===== src/rtl/rc_pulse_decoder_if.sv =====
`default_nettype none
// ============================================================================
// Module      : rc_pulse_decoder_if
// Description : Signal bundle for the servo-style PWM receiver. It carries the
//               raw pulse input and the decoded width/status outputs.
//               The slave side is the decoder. The master side is whoever
//               drives the pulse line and consumes the result.
// Revision    : 1.0 - initial release
// ============================================================================
interface rc_pulse_decoder_if;
    logic       pwm_in;
    logic [7:0] width;
    logic       valid;
    logic       new_sample;
    logic       pulse_err;

    modport master (
        output pwm_in,
        input  width,
        input  valid,
        input  new_sample,
        input  pulse_err
    );

    modport slave (
        input  pwm_in,
        output width,
        output valid,
        output new_sample,
        output pulse_err
    );
endinterface
`default_nettype wire


===== src/rtl/rc_pulse_decoder.sv =====
`default_nettype none
// ============================================================================
// Module      : rc_pulse_decoder
// Description : Servo-style PWM receiver. It measures the high time of a
//               1 ms - 2 ms pulse train on the 255 kHz tick clock and recovers
//               the 8-bit width code (0 = 1 ms, 255 = 2 ms). It flags
//               out-of-range pulses and drops valid after a silence timeout.
//               Optional macro RC_DECODER_FAILSAFE_EN forces width to neutral
//               (127) when the timeout fires.
// Revision    : 1.0 - initial release
// ============================================================================
module rc_pulse_decoder #(
    parameter int OFFSET_TICKS  = 255,
    parameter int MIN_TICKS     = 128,
    parameter int MAX_TICKS     = 765,
    parameter int TIMEOUT_TICKS = 6375
) (
    input  wire logic        clk_255kHz,
    input  wire logic        reset,
    rc_pulse_decoder_if.slave bus
);

    localparam logic [9:0]  c_offset       = 10'(OFFSET_TICKS);
    localparam logic [9:0]  c_offset_top   = 10'(OFFSET_TICKS + 255);
    localparam logic [9:0]  c_min          = 10'(MIN_TICKS);
    localparam logic [9:0]  c_max          = 10'(MAX_TICKS);
    localparam logic [12:0] c_timeout_last = 13'(TIMEOUT_TICKS - 1);
    localparam logic [9:0]  c_high_sat     = 10'h3FF;
    localparam logic [12:0] c_per_sat      = 13'h1FFF;
    localparam logic [7:0]  c_neutral      = 8'd127;

    typedef enum logic [1:0] {
        ARM       = 2'd0,
        WAIT_RISE = 2'd1,
        MEASURE   = 2'd2
    } state_t;

    state_t      r_state;
    state_t      w_state_next;

    logic        r_pwm_meta;
    logic        r_pwm_s;
    logic        r_pwm_q;
    logic [9:0]  r_high_cnt;
    logic [12:0] r_per_cnt;
    logic [7:0]  r_width;
    logic        r_valid;
    logic        r_new_sample;
    logic        r_pulse_err;

    logic        w_rise;
    logic        w_fall;
    logic        w_load;
    logic        w_accept;
    logic        w_reject;
    logic        w_timeout;
    logic [7:0]  w_code;

    assign w_rise = r_pwm_s & ~r_pwm_q;
    assign w_fall = ~r_pwm_s & r_pwm_q;

    // The low 8 bits of (high_cnt - offset) are all we need, so subtract in 8 bits.
    assign w_code = (r_high_cnt < c_offset)     ? 8'd0   :
                    (r_high_cnt > c_offset_top) ? 8'd255 :
                    (r_high_cnt[7:0] - c_offset[7:0]);

    // An accepted fall in the timeout cycle takes priority, so valid stays up.
    assign w_timeout = (r_per_cnt == c_timeout_last) && !w_accept;

    // Synchronise the asynchronous pulse line. These flops are not reset on
    // purpose: they keep tracking the line during reset. That way a pulse that
    // is still high at release is seen as high and is not measured.
    always_ff @(posedge clk_255kHz) begin
        r_pwm_meta <= bus.pwm_in;
        r_pwm_s    <= r_pwm_meta;
        r_pwm_q    <= r_pwm_s;
    end

    // State register for the measurement FSM.
    always_ff @(posedge clk_255kHz) begin
        if (reset) begin
            r_state <= ARM;
        end else begin
            r_state <= w_state_next;
        end
    end

    // Next-state logic and per-cycle load/accept/reject decisions.
    always_comb begin
        w_state_next = r_state;
        w_load       = 1'b0;
        w_accept     = 1'b0;
        w_reject     = 1'b0;
        case (r_state)
            ARM: begin
                if (!r_pwm_s) begin
                    w_state_next = WAIT_RISE;
                end
            end
            WAIT_RISE: begin
                if (w_rise) begin
                    w_load       = 1'b1;
                    w_state_next = MEASURE;
                end
            end
            MEASURE: begin
                if (w_fall) begin
                    w_state_next = WAIT_RISE;
                    if ((r_high_cnt >= c_min) && (r_high_cnt <= c_max)) begin
                        w_accept = 1'b1;
                    end else begin
                        w_reject = 1'b1;
                    end
                end
            end
            default: begin
                w_state_next = ARM;
            end
        endcase
    end

    // Counters, decoded width, validity and one-cycle strobes.
    always_ff @(posedge clk_255kHz) begin
        if (reset) begin
            r_high_cnt   <= 10'd0;
            r_per_cnt    <= 13'd0;
            r_width      <= c_neutral;
            r_valid      <= 1'b0;
            r_new_sample <= 1'b0;
            r_pulse_err  <= 1'b0;
        end else begin
            if (w_load) begin
                r_high_cnt <= 10'd1;
            end else if ((r_state == MEASURE) && r_pwm_s && (r_high_cnt != c_high_sat)) begin
                r_high_cnt <= r_high_cnt + 10'd1;
            end

            if (w_accept) begin
                r_per_cnt <= 13'd0;
            end else if (r_per_cnt != c_per_sat) begin
                r_per_cnt <= r_per_cnt + 13'd1;
            end

            r_new_sample <= w_accept;
            r_pulse_err  <= w_reject;

            if (w_accept) begin
                r_width <= w_code;
                r_valid <= 1'b1;
            end else if (w_timeout) begin
                r_valid <= 1'b0;
`ifdef RC_DECODER_FAILSAFE_EN
                r_width <= c_neutral;
`endif
            end
        end
    end

    assign bus.width      = r_width;
    assign bus.valid      = r_valid;
    assign bus.new_sample = r_new_sample;
    assign bus.pulse_err  = r_pulse_err;

endmodule
`default_nettype wire


===== src/flat_wrapper.sv =====
// flat-port wrapper written by rule: the top's interface ports become plain ports
module rc_pulse_decoder_flat 
#(
    parameter int OFFSET_TICKS  = 255,
    parameter int MIN_TICKS     = 128,
    parameter int MAX_TICKS     = 765,
    parameter int TIMEOUT_TICKS = 6375
)
  (clk_255kHz, reset, bus_pwm_in, bus_width, bus_valid, bus_new_sample, bus_pulse_err);
  rc_pulse_decoder_if bus_i ();
  input  wire logic clk_255kHz;
  input  wire logic reset;
  input wire logic [$bits(bus_i.pwm_in)-1:0] bus_pwm_in;
  output wire logic [$bits(bus_i.width)-1:0] bus_width;
  output wire logic [$bits(bus_i.valid)-1:0] bus_valid;
  output wire logic [$bits(bus_i.new_sample)-1:0] bus_new_sample;
  output wire logic [$bits(bus_i.pulse_err)-1:0] bus_pulse_err;
  assign bus_i.pwm_in = bus_pwm_in;
  assign bus_width = bus_i.width;
  assign bus_valid = bus_i.valid;
  assign bus_new_sample = bus_i.new_sample;
  assign bus_pulse_err = bus_i.pulse_err;
  rc_pulse_decoder #(.OFFSET_TICKS(OFFSET_TICKS), .MIN_TICKS(MIN_TICKS), .MAX_TICKS(MAX_TICKS), .TIMEOUT_TICKS(TIMEOUT_TICKS)) u_core (.clk_255kHz(clk_255kHz), .reset(reset), .bus(bus_i));
endmodule

===== config.mk =====
export PLATFORM = ihp-sg13g2
export DESIGN_NAME = rc_pulse_decoder_flat
export DESIGN_NICKNAME = d
export VERILOG_FILES = /design/src/rtl/rc_pulse_decoder_if.sv /design/src/rtl/rc_pulse_decoder.sv /design/src/flat_wrapper.sv
export SDC_FILE = /design/constraint.sdc
export NUM_CORES = 1
export LEC_CHECK = 0
export BUFFER_PORTS_ARGS = -buffer_cell sg13g2_buf_2
export CAP_MARGIN = 10
export CELL_PAD_IN_SITES_DETAIL_PLACEMENT = 1
export CELL_PAD_IN_SITES_GLOBAL_PLACEMENT = 1
export CORE_ASPECT_RATIO = 1.2
export CORE_MARGIN = 22
export CORE_UTILIZATION = 49
export CTS_BUF_LIST = sg13g2_buf_8
export DETAILED_ROUTE_END_ITERATION = 6
export GPL_TIMING_DRIVEN = 0
export HOLD_SLACK_MARGIN = 0.03
export PLACE_DENSITY = 0.88
export SYNTH_ARGS = -nofsm -noshare
export SYNTH_HDL_FRONTEND = slang
export SYNTH_SLANG_ARGS = --single-unit

===== constraint.sdc =====
create_clock -name clk_255kHz -period 1.25 [get_ports clk_255kHz]
set_input_delay 0.0625 -clock clk_255kHz [delete_from_list [all_inputs] [get_ports clk_255kHz]]
set_output_delay 0.0625 -clock clk_255kHz [all_outputs]
set_load 0.05 [all_outputs]

# Word level (Yosys, flattened, before mapping)
# Index checks and enable logic that the tools add are counted.
# word_totals
register_bits	39
inputBits	3
out_inout_bits	11
elab_cells	60
# classes
addsub	3
magnitude_cmp	4
eq_ne	8
muxes	16
bitwise_logic	6
reduce_logical	12
# op_table
op	count
$mux W8	2
$add A13 B1 Y13 const B	1
$eq A13 B13 Y1 const B	1
$ne A13 B13 Y1 const B	1
$add A10 B1 Y10 const B	1
$ge A10 B8 Y1 const B	1
$gt A10 B9 Y1 const B	1
$le A10 B10 Y1 const B	1
$lt A10 B8 Y1 const B	1
$mux W1	10
$ne A10 B10 Y1 const B	1
$sub A8 B8 Y8 const B	1
$mux W2	3
$pmux W2 S3	1
$logic_and A1 B1 Y1	4
$ne A2 B1 Y1 const B	2
$not A1 Y1	4
$reduce_bool A2 Y1	2
$reduce_or A2 Y1	2
$reduce_and A3 Y1	1
$reduce_or A3 Y1	1
$and A1 B1 Y1	2
$eq A2 B1 Y1 const B	1
$eq A2 B2 Y1 const B	1
3 further kinds	3

# Logic depth before layout (Yosys ltp)
# Gate-level depths: netlist (run 1).
# depth
depth_word	9
mapped_depth	7
ltp_nobuf	6

# Least setup slack after synthesis (run 1)
# Ideal clock, no wire load.
# synth_timing
kind	flip-flop to flip-flop
from	register u_core.r_high_cnt[2]
to	register u_core.r_high_cnt[5]
setup_time_ns	0.122
arrival_ns	0.907
required_ns	1.128
setup_slack_ns	0.221
path_stages_with_launch	6
n_path_buf	0
synth_period_minus_slack_ns	1.029
path_cell_list	dfrbpq_1 > nand4_1 > nor3_2 > nor3_1 > xnor2_1 > nor2_1
# synth_via
elab_chain_cells	2
elab_cells_between_ends	3
classes_between	add/sub: 1; eq/ne: 1; reduce/logical: 1
# synth_lines
item	line_no	source
start, declared	rc_pulse_decoder.sv:44	logic [9:0] r_high_cnt;
start signal, assigned	rc_pulse_decoder.sv:135	r_high_cnt <= r_high_cnt + 10'd1;
parallel branches: the longest is 2 deep, another holds $add A10 B1 Y10	-	
# Parallel ways; which one is timed is not known.
# A chain may end at the register's enable or synchronous reset.

# Worst setup path after layout (run 1)
# layout_timing
from	register u_core.r_high_cnt[8]
to	register u_core.r_high_cnt[2]
# layout_via
elab_chain_cells	2
# layout_lines
item	line_no	source
$ne A10 B10 Y1	rc_pulse_decoder.sv:134	end else if ((r_state == MEASURE) && r_pwm_s && (r_high_cnt != c_high_sat)) begin
$logic_and A1 B1 Y1	rc_pulse_decoder.sv:134	
# Every way passes these cells.

==> reports/results.txt, run 1 <==
The first-pass GRT wire length is 10,200 um, and the residual antenna-violating net count after detailed routing is 0. The tools report the number of buffers created by CTS as 9. In this run the clock root is driven by a sg13g2_buf_8. The analysis attributes to cell leakage a power of 154 nW.

The worst-case IR drop observed on VDD is 3530 uV. For the number of fill cells in the layout, the log shows 479. Max-slew violation count: 0.

Ratio of routed vias to standard cells: 5.86. Total via count in the routed design: 1,729. The most instantiated flip-flop cell in the synthesis netlist was sg13g2_dfrbpq_1.

Uppermost layer routed: Metal4. The number of top-level design ports was 14; the total routed wirelength was 6710 um. Register-to-register path setup slack: 0.06 ns.

The layout net count is 299, and the aggregate global-route resource usage is 5.53%. The tools report the aggregate global routing overflow as 0. The flow ran to the end, and the final reports show no timing, DRC or antenna violations. The final critical path takes up 95.3% of the cycle. For the pin with the worst max-slew slack, the measured transition is 0.257 ns. The total DRC errors in the routed layout is 0. The post-synthesis average cell area came out at 16.4 um^2.

For the total die area, the log shows 16,900 um^2. The congestion estimate from routability-driven global placement came to 0.477. The clock period minus final worst setup slack was 1.19 ns.

At the worst endpoint, the required time is 1.30 ns. The startpoint of the worst hold path was reset. The logs give 2 for the buffer levels on the longest clock path and 276 for the cell count after placement. The number of global-route vias before repair is 1,742.

The routed design uses 2730 um of Metal3 wire. Along the worst path, the maximum fanout reaches 8. From synthesis to final layout, the design area changed by 23.2%.

Most common library cell in the layout ignoring fill and taps: sg13g2_tiehi. The wire length per cell after detailed routing came out at 22.7 um. The critical register-to-register path endpoint was u_core.r_high_cnt[2]. 0 antenna diodes ended up in the layout. The final-report hold violation count came out at 0. The pre-antenna-repair detailed-routing pass consisted of 4 iterations.

The layout cell share with drive strength beyond 1 works out to 14.9%. The run gives 1.24 ns as the signal arrival time at the worst endpoint. In the synthesized netlist, the number of instances is 219. The setup path with the least slack is of type reg -> reg.

The run gives 80 um as the detailed-routed wire length on Metal4. The logs give 3600 um^2 for the area of the mapped netlist and 0 for the number of well-tap cells placed. The tightest min-delay check is of the in -> reg type.

The run gives 3900 um as the routed length on Metal2. The run gives 0 as the number of antenna violations at the first check in global routing. The number of instances on the worst hold path is 2, and the quantity of I/O buffers inserted on ports is 13. The run gives 101 as the starting DRC count in detailed routing. The number of warnings reported in the yosys synthesis log was 1; the worst-case reg-to-reg path depth was 8.

The worst pin sits at a relative slew slack of 89.8%. Setup violations remaining at the end of the flow were counted as 0. Max-cap violations in this run came to 0. The die extent in y is 138 um. The worst setup path is captured at a flip-flop. The finished layout holds 295 standard cells, fillers aside. Summed over all nets, the half-perimeter wirelength after detailed placement is 4700 um. The starting density of the core was 51.0%. Across all hold checks on the routed design, the worst slack comes to 0.0699 ns. Based on the critical path, the design can be clocked at up to 840 MHz. In this run, synthesis produced a sequential element count of 39. STA classifies the critical path startpoint as a flip-flop. Clock latency on the worst-skew pair: 0.18 ns. Entering global routing, the biggest net connects 9 pins. The logs give 0 for the number of max-fanout violations in the final report and 4430 um^2 for the total non-filler cell area in the finished layout. For the total cell area at the placement stage, the log shows 4040 um^2. TritonCTS built the clock tree. Clock-pin slew was measured on the worst setup and hold paths at 0.03 ns. The area of the core region is 7050 um^2.

The tools report the worst reg2reg path startpoint as u_core.r_high_cnt[8]. Endpoint with the worst hold slack: u_core.r_high_cnt[0]. The run gives 53.1% as the part of the Yosys area used for sequential elements.

The clock sink count was 39. The library cells used most frequently in the layout, excluding fill and tap cells, are 39 x sg13g2_tiehi, 34 x sg13g2_dfrbpq_1, 29 x sg13g2_nor2_1, 22 x sg13g2_a21oi_1, 20 x sg13g2_nor3_1. Synthesis instantiated 27 different standard cells from the library. The row count is 24. The die boundary width was 122 um; the worst clock skew on the final layout was 0.00527 ns. Areal power density over the cells: 591 nW/um^2.

For the maximum level of the CTS H-tree, the log shows 3.
==> layer usage <==
| metal | track usage, % | up-vias |
|---|---|---|
| Metal4 | 0 | 0 |
| Metal1 | - | 909 |
| Metal5 | 0 | - |
| Metal3 | 8.29 | 19 |
| Metal2 | 14.4 | 801 |
==> power breakdown <==
group / total [W] / internal, W / switching (W)
registers: 0.00169 / 0.00167 / 0.0000146
clock network: 0.000859 / 0.000530 / 0.000329
logic: 0.0000717 / 0.0000308 / 0.0000409
==> sequential cells by signal, indices dropped and copies added, names as in the netlist <==
signal / flops
u_core.bus.width: 8
u_core.r_pwm_q: 1
u_core.bus.valid: 1
u_core.r_state: 2
u_core.r_high_cnt: 10
u_core.r_pwm_s: 1
u_core.r_per_cnt: 13
u_core.bus.new_sample: 1
u_core.bus.pulse_err: 1
u_core.r_pwm_meta: 1
==> cells in the mapped netlist (all sizes together) (3+ instances only) <==
| cell | instances | share of area (%) |
|---|---|---|
| a21o | 3 | 1.1 |
| a21oi | 22 | 5.5 |
| and2 | 3 | 0.76 |
| and3 | 3 | 1.1 |
| and4 | 4 | 1.6 |
| buf | 7 | 2.3 |
| dfrbpq | 39 | 53 |
| inv | 13 | 2.0 |
| nand2 | 12 | 2.6 |
| nand2b | 8 | 2.0 |
| nand3 | 8 | 2.0 |
| nand4 | 10 | 3.0 |
| nor2 | 30 | 6.1 |
| nor3 | 24 | 6.7 |
| nor4 | 3 | 0.91 |
| o21ai | 12 | 3.0 |
| xnor2 | 10 | 4.0 |
==> worst max-delay path by stage <==
| stage | start | to | slack (ns) |
|---|---|---|---|
| after floorplan | u_core.r_high_cnt[2] | u_core.r_high_cnt[5] | 0.22 |
| after global placement | u_core.r_high_cnt[2] | u_core.r_high_cnt[3] | -0.04 |
| after detailed placement | u_core.r_high_cnt[9] | u_core.bus.width[0] | -0.23 |
| after CTS | u_core.r_high_cnt[9] | u_core.bus.width[4] | 0.009 |
| after global routing | u_core.r_high_cnt[8] | u_core.r_high_cnt[1] | -0.02 |
| final | u_core.r_high_cnt[8] | u_core.r_high_cnt[2] | 0.06 |
==> critical path, cell delays in order (launching register included) <==
cell,delay [ns]
sg13g2_dfrbpq_1,0.20
sg13g2_buf_1,0.12
sg13g2_buf_1,0.17
sg13g2_nand2_1,0.11
sg13g2_nor3_2,0.12
sg13g2_buf_2,0.13
sg13g2_nor3_1,0.05
sg13g2_xnor2_1,0.10
sg13g2_nor2_1,0.06
==> final cells by class <==
class	instances	area (um^2)	share of cell area, %
clock buffer	9	212	4.79
tie	39	283	6.38
timing repair buffer	29	327	7.36
multi-input combinational	159	1540	34.7
buffer	6	76.2	1.72
sequential	39	1920	43.3
clock inverter	1	5.44	0.123
inverter	13	72.6	1.64
==> repair_timing <==
action / CTS / global route
endpoints found under the setup margin: 25 / 25
pin swaps: 4 / 7
endpoints found under the hold margin: 1 / 0
resized for setup: 5 / 15
setup buffers: 3 / 6
hold buffers: 1 / 0
==> cells by family after synthesis <==
kind of cell              synth area share (%)
AOI/OAI and AO/OA                         10.3
xor gates and xnor gates                  4.03
buffers and inverters                     4.24
DFF                                       53.1
other                                    0.202
and+or+nand+nor                           28.1
==> stage by stage <==
stage	total power [W]	utilization [%]	TNS [ns]	setup WS, ns
after floorplan	0.00174	-	0	0.221
after global placement	0.00175	56.6	-0.165	-0.0385
after detailed placement	0.00175	57.2	-3.69	-0.233
after CTS	0.00262	61.1	0	0.00878
after global routing	0.00270	62.9	-0.126	-0.0247
final	0.00262	62.9	0	0.0589
No activity file was read; power rests on OpenSTA's default activity.
==> inputs of run 2 (changes only) <==
--- a/config.mk
+++ b/config.mk
@@ -5,6 +5,7 @@
 export SDC_FILE = /design/constraint.sdc
 export NUM_CORES = 1
 export LEC_CHECK = 0
+export ABC_AREA = 1
 export BUFFER_PORTS_ARGS = -buffer_cell sg13g2_buf_2
 export CAP_MARGIN = 10
 export CELL_PAD_IN_SITES_DETAIL_PLACEMENT = 1
==> run 2 against run 1 <==
  * Sequential power about the same
  * Non-clock buffer count up 14
  * Wire length up 12%
  * Fmax down 4.7%
  * Sequential cell count unchanged
  * Utilization up 2.6 points
  * Critical path type unchanged
  * Largest cell class unchanged
==> reports/results.txt, run 2 <==
Clock period minus final worst setup slack: 1.25 ns. The first detailed-routing pass ran for 4 iterations. The wire length per cell after detailed routing came out at 24.4 um. Areal power density over the cells: 581 nW/um^2.

The later pin in the worst-skew pair is clocked with a latency of 0.17 ns. The layout cell share with drive strength beyond 1 came out at 23.1%. Dividing the detail-routed via count by the number of cells gives 5.47.

Counting flops per register, the top entry is u_core.r_per_cnt. The clock network burns 32.3% of the power. Detailed routing inserted a total of 1,679 vias.

Buffers inserted during clock tree synthesis total 9. Setup repair after global routing could not meet its margin everywhere. The run gives 2 as the buffer levels on the longest clock path. The tree is rooted in a sg13g2_buf_8. STA puts the critical path data arrival time at 1.29 ns.

TritonCTS built the clock tree. Sequential cells burn 64.3% of the power. The area share of the largest cell type after synthesis works out to 55.5%. Across the run, the number of max-cap violations was 0.

The routability-driven placement congestion ratio is 0.463. From synthesis to final layout, the design area changed by 31.6%. The element type at the critical path end is a flip-flop.

For the pin with the worst max-slew slack, the measured transition is 0.228 ns. The biggest area contributor in the post-synthesis netlist is sg13g2_dfrbpq_1. The logs give 1 for the number of warnings reported in the yosys synthesis log and 6920 um^2 for the area of the core region. The number of distinct standard cells referenced by the synthesized netlist was 23; the worst clock skew on the final layout was 0.00259 ns.

The cell count after synthesis came out at 213. Ranked by total cell area, the synthesized netlist is headed by sg13g2_dfrbpq_1 55%, sg13g2_a21oi_1 8.7%, sg13g2_xnor2_1 6.3%. STA classifies the critical path startpoint as a flip-flop. The clock sink count was 39. Area of the mapped netlist: 3440 um^2.

STA puts the critical path data required time at 1.29 ns. The HPWL after detailed placement is 4560 um. The tools report the largest net degree at the start of global routing as 9.

For the number of antenna diodes, the log shows 0. From left edge to right edge, the die measures 121 um. In the layout the commonest cells are 39 x sg13g2_tiehi, 30 x sg13g2_dfrbpq_1, 25 x sg13g2_buf_1, 24 x sg13g2_inv_1, 24 x sg13g2_a21oi_1. The first global-routing pass estimated 10,200 um of wire. Setup violations remaining at the end of the flow were counted as 0. The switching power came out at 0.000389 W.

The run gives 49.7% as the starting density of the core. The run gives 0 as the number of well-tap cells placed. Max-slew violation count: 0. Most frequent cell after synthesis: sg13g2_dfrbpq_1. The aggregate global-route resource usage came out at 5.84%. The flow ran to the end, and the final reports show no timing, DRC or antenna violations. The number of top-level design ports came out at 14. The run gives 5000 um as the routed length on Metal2.

The die covers 16,400 um^2. The die extent in y was 136 um. The completed layout was analyzed and its total power is 0.00263 W. The routed design has 7490 um of wire. The tools report the residual antenna-violating net count after detailed routing as 0. The period utilization was 100%; the aggregate global routing overflow was 0.

The type of the worst min-delay path is in -> reg. The analysis attributes to cell leakage a power of 137 nW. Of the total power, the share spent switching nets is 14.8%. IR analysis of the VDD net gives a maximum drop of 3620 uV.

The tools report the achievable clock frequency as 800 MHz. CTS built an H-tree with a depth of 3. The logs give 0.00224 W for the internal power component and 55.5% for the part of the Yosys area used for sequential elements.

The first routing iteration left 118 violations. The row count was 24. Worst setup path category: reg -> reg. The clock transition at the registers of the reported paths was 0.03 ns. The maximum fanout encountered on the critical timing path was 8. The layout net count came out at 311. The most common library cell in the layout ignoring fill and taps was sg13g2_tiehi.

The flip-flop count of the largest register after layout is 13. The total DRC errors in the routed layout is 0. The tools report the final-report hold violation count as 0.

For the number of max-fanout violations in the final report, the log shows 0. The worst setup margin came out at 0.000456 ns. For the number of antenna violations at the first check in global routing, the log shows 0. The highest layer touched by signal routing is Metal4. The share of power burned in combinational logic came out at 3.4%. The worst pin sits at a relative slew slack of 90.9%. The post-synthesis average cell area was 16.2 um^2.

The pre-CTS setup slack was -0.340 ns; the quantity of I/O buffers inserted on ports was 13. Hold is met by 0.0441 ns. After synthesis the netlist holds a flip-flop and latch count of 39. For the detailed-routed wire length on Metal4, the log shows 162 um. Among all flip-flop cells after synthesis, the most frequent one is sg13g2_dfrbpq_1. In the synthesized netlist, the cells that appear most often are 39 x sg13g2_dfrbpq_1, 33 x sg13g2_a21oi_1, 27 x sg13g2_inv_1, 26 x sg13g2_nand2_1, 21 x sg13g2_nor2_1. The amount of wire on Metal3 after detailed routing is 2330 um. The number of global-route vias before repair came out at 1,640.
run 2: changes by cell type after synthesis, sizes merged, moves of 8 or more:
cell,previous run,this run
inv,13,27
nand2,12,28
nor3,24,9
nor2,30,21
a21oi,22,33
nand4,10,2
run 2: what timing repair did:
item | in CTS | in global routing
pin swaps | 7 | 11
setup buffers | 13 | 16
hold buffers | 1 | 0
hold endpoints to repair | 1 | 0
gates resized for setup | 14 | 35
setup endpoints to repair | 24 | 26
gates cloned | 0 | 0
run 2: routing by layer:
layer | track usage, % | up-vias
Metal1 | - | 873
Metal2 | 18.8 | 777
Metal3 | 6.29 | 29
Metal4 | 0 | 0
Metal5 | 0 | -
run 2: path summary, 6_finish.rpt:
path / startpoint / to / slack, ns / cells after the start
worst min register to register: u_core.r_pwm_meta / u_core.r_pwm_s / 0.20 / 0
worst max-delay path: u_core.r_high_cnt[5] / u_core.r_per_cnt[4] / 0.0005 / 9
worst min-delay path: reset / u_core.r_high_cnt[0] / 0.04 / 2
worst max register to register: u_core.r_high_cnt[5] / u_core.r_per_cnt[4] / 0.0005 / 9
run 2: final cells by class:
class | instances | area, um^2
plain buffers | 3 | 56.2
clock buffers | 9 | 212
clock inverters | 1 | 5.44
fillers | 471 | 2390
inverters | 27 | 154
multi-input cells | 143 | 1450
flip-flops and latches | 39 | 1930
tie cells | 39 | 283
repair buffers | 46 | 443
run 2: cells by family (layout without fill, tap and decap cells):
group | after synthesis | count (layout) | share of synthesized area, %
AO/OA/AOI/OAI | 49 | 49 | 13.0
XOR/XNOR | 17 | 17 | 7.17
buffers and inverters | 30 | 86 | 5.43
flip-flops | 39 | 39 | 55.5
other | 1 | 39 | 0.211
AND/OR/NAND/NOR | 77 | 77 | 18.7
run 2: stage by stage:
| stage | std cells | area (um^2) | setup TNS, ns | util (%) |
|---|---|---|---|---|
| floorplan | 251 | 3720 | 0 | - |
| global placement | 264 | 3840 | -1.45 | 55.4 |
| detailed placement | 268 | 3870 | -3.97 | 55.8 |
| CTS | 292 | 4270 | 0 | 61.7 |
| global route | 307 | 4530 | -1.21 | 65.4 |
| finish | 307 | 4530 | 0 | 65.4 |
run 2: power by group through the flow:
stage,registers (W),logic (W),clock network (W)
2_1_floorplan,0.00170,0.0000446,0
3_3_place_gp,0.00170,0.0000556,0
3_5_place_dp,0.00170,0.0000595,0
4_1_cts,0.00169,0.0000663,0.000862
5_1_grt,0.00169,0.000100,0.000901
6_report,0.00169,0.0000905,0.000851
run 2: worst max-delay path: stages (launching register included):
cell	delay (ns)
sg13g2_dfrbpq_2	0.21
sg13g2_nand2_2	0.07
sg13g2_nor3_2	0.11
sg13g2_nand3b_1	0.17
sg13g2_nand3_1	0.13
sg13g2_nand2_2	0.09
sg13g2_buf_8	0.10
sg13g2_buf_8	0.08
sg13g2_buf_8	0.09
sg13g2_a21oi_1	0.07
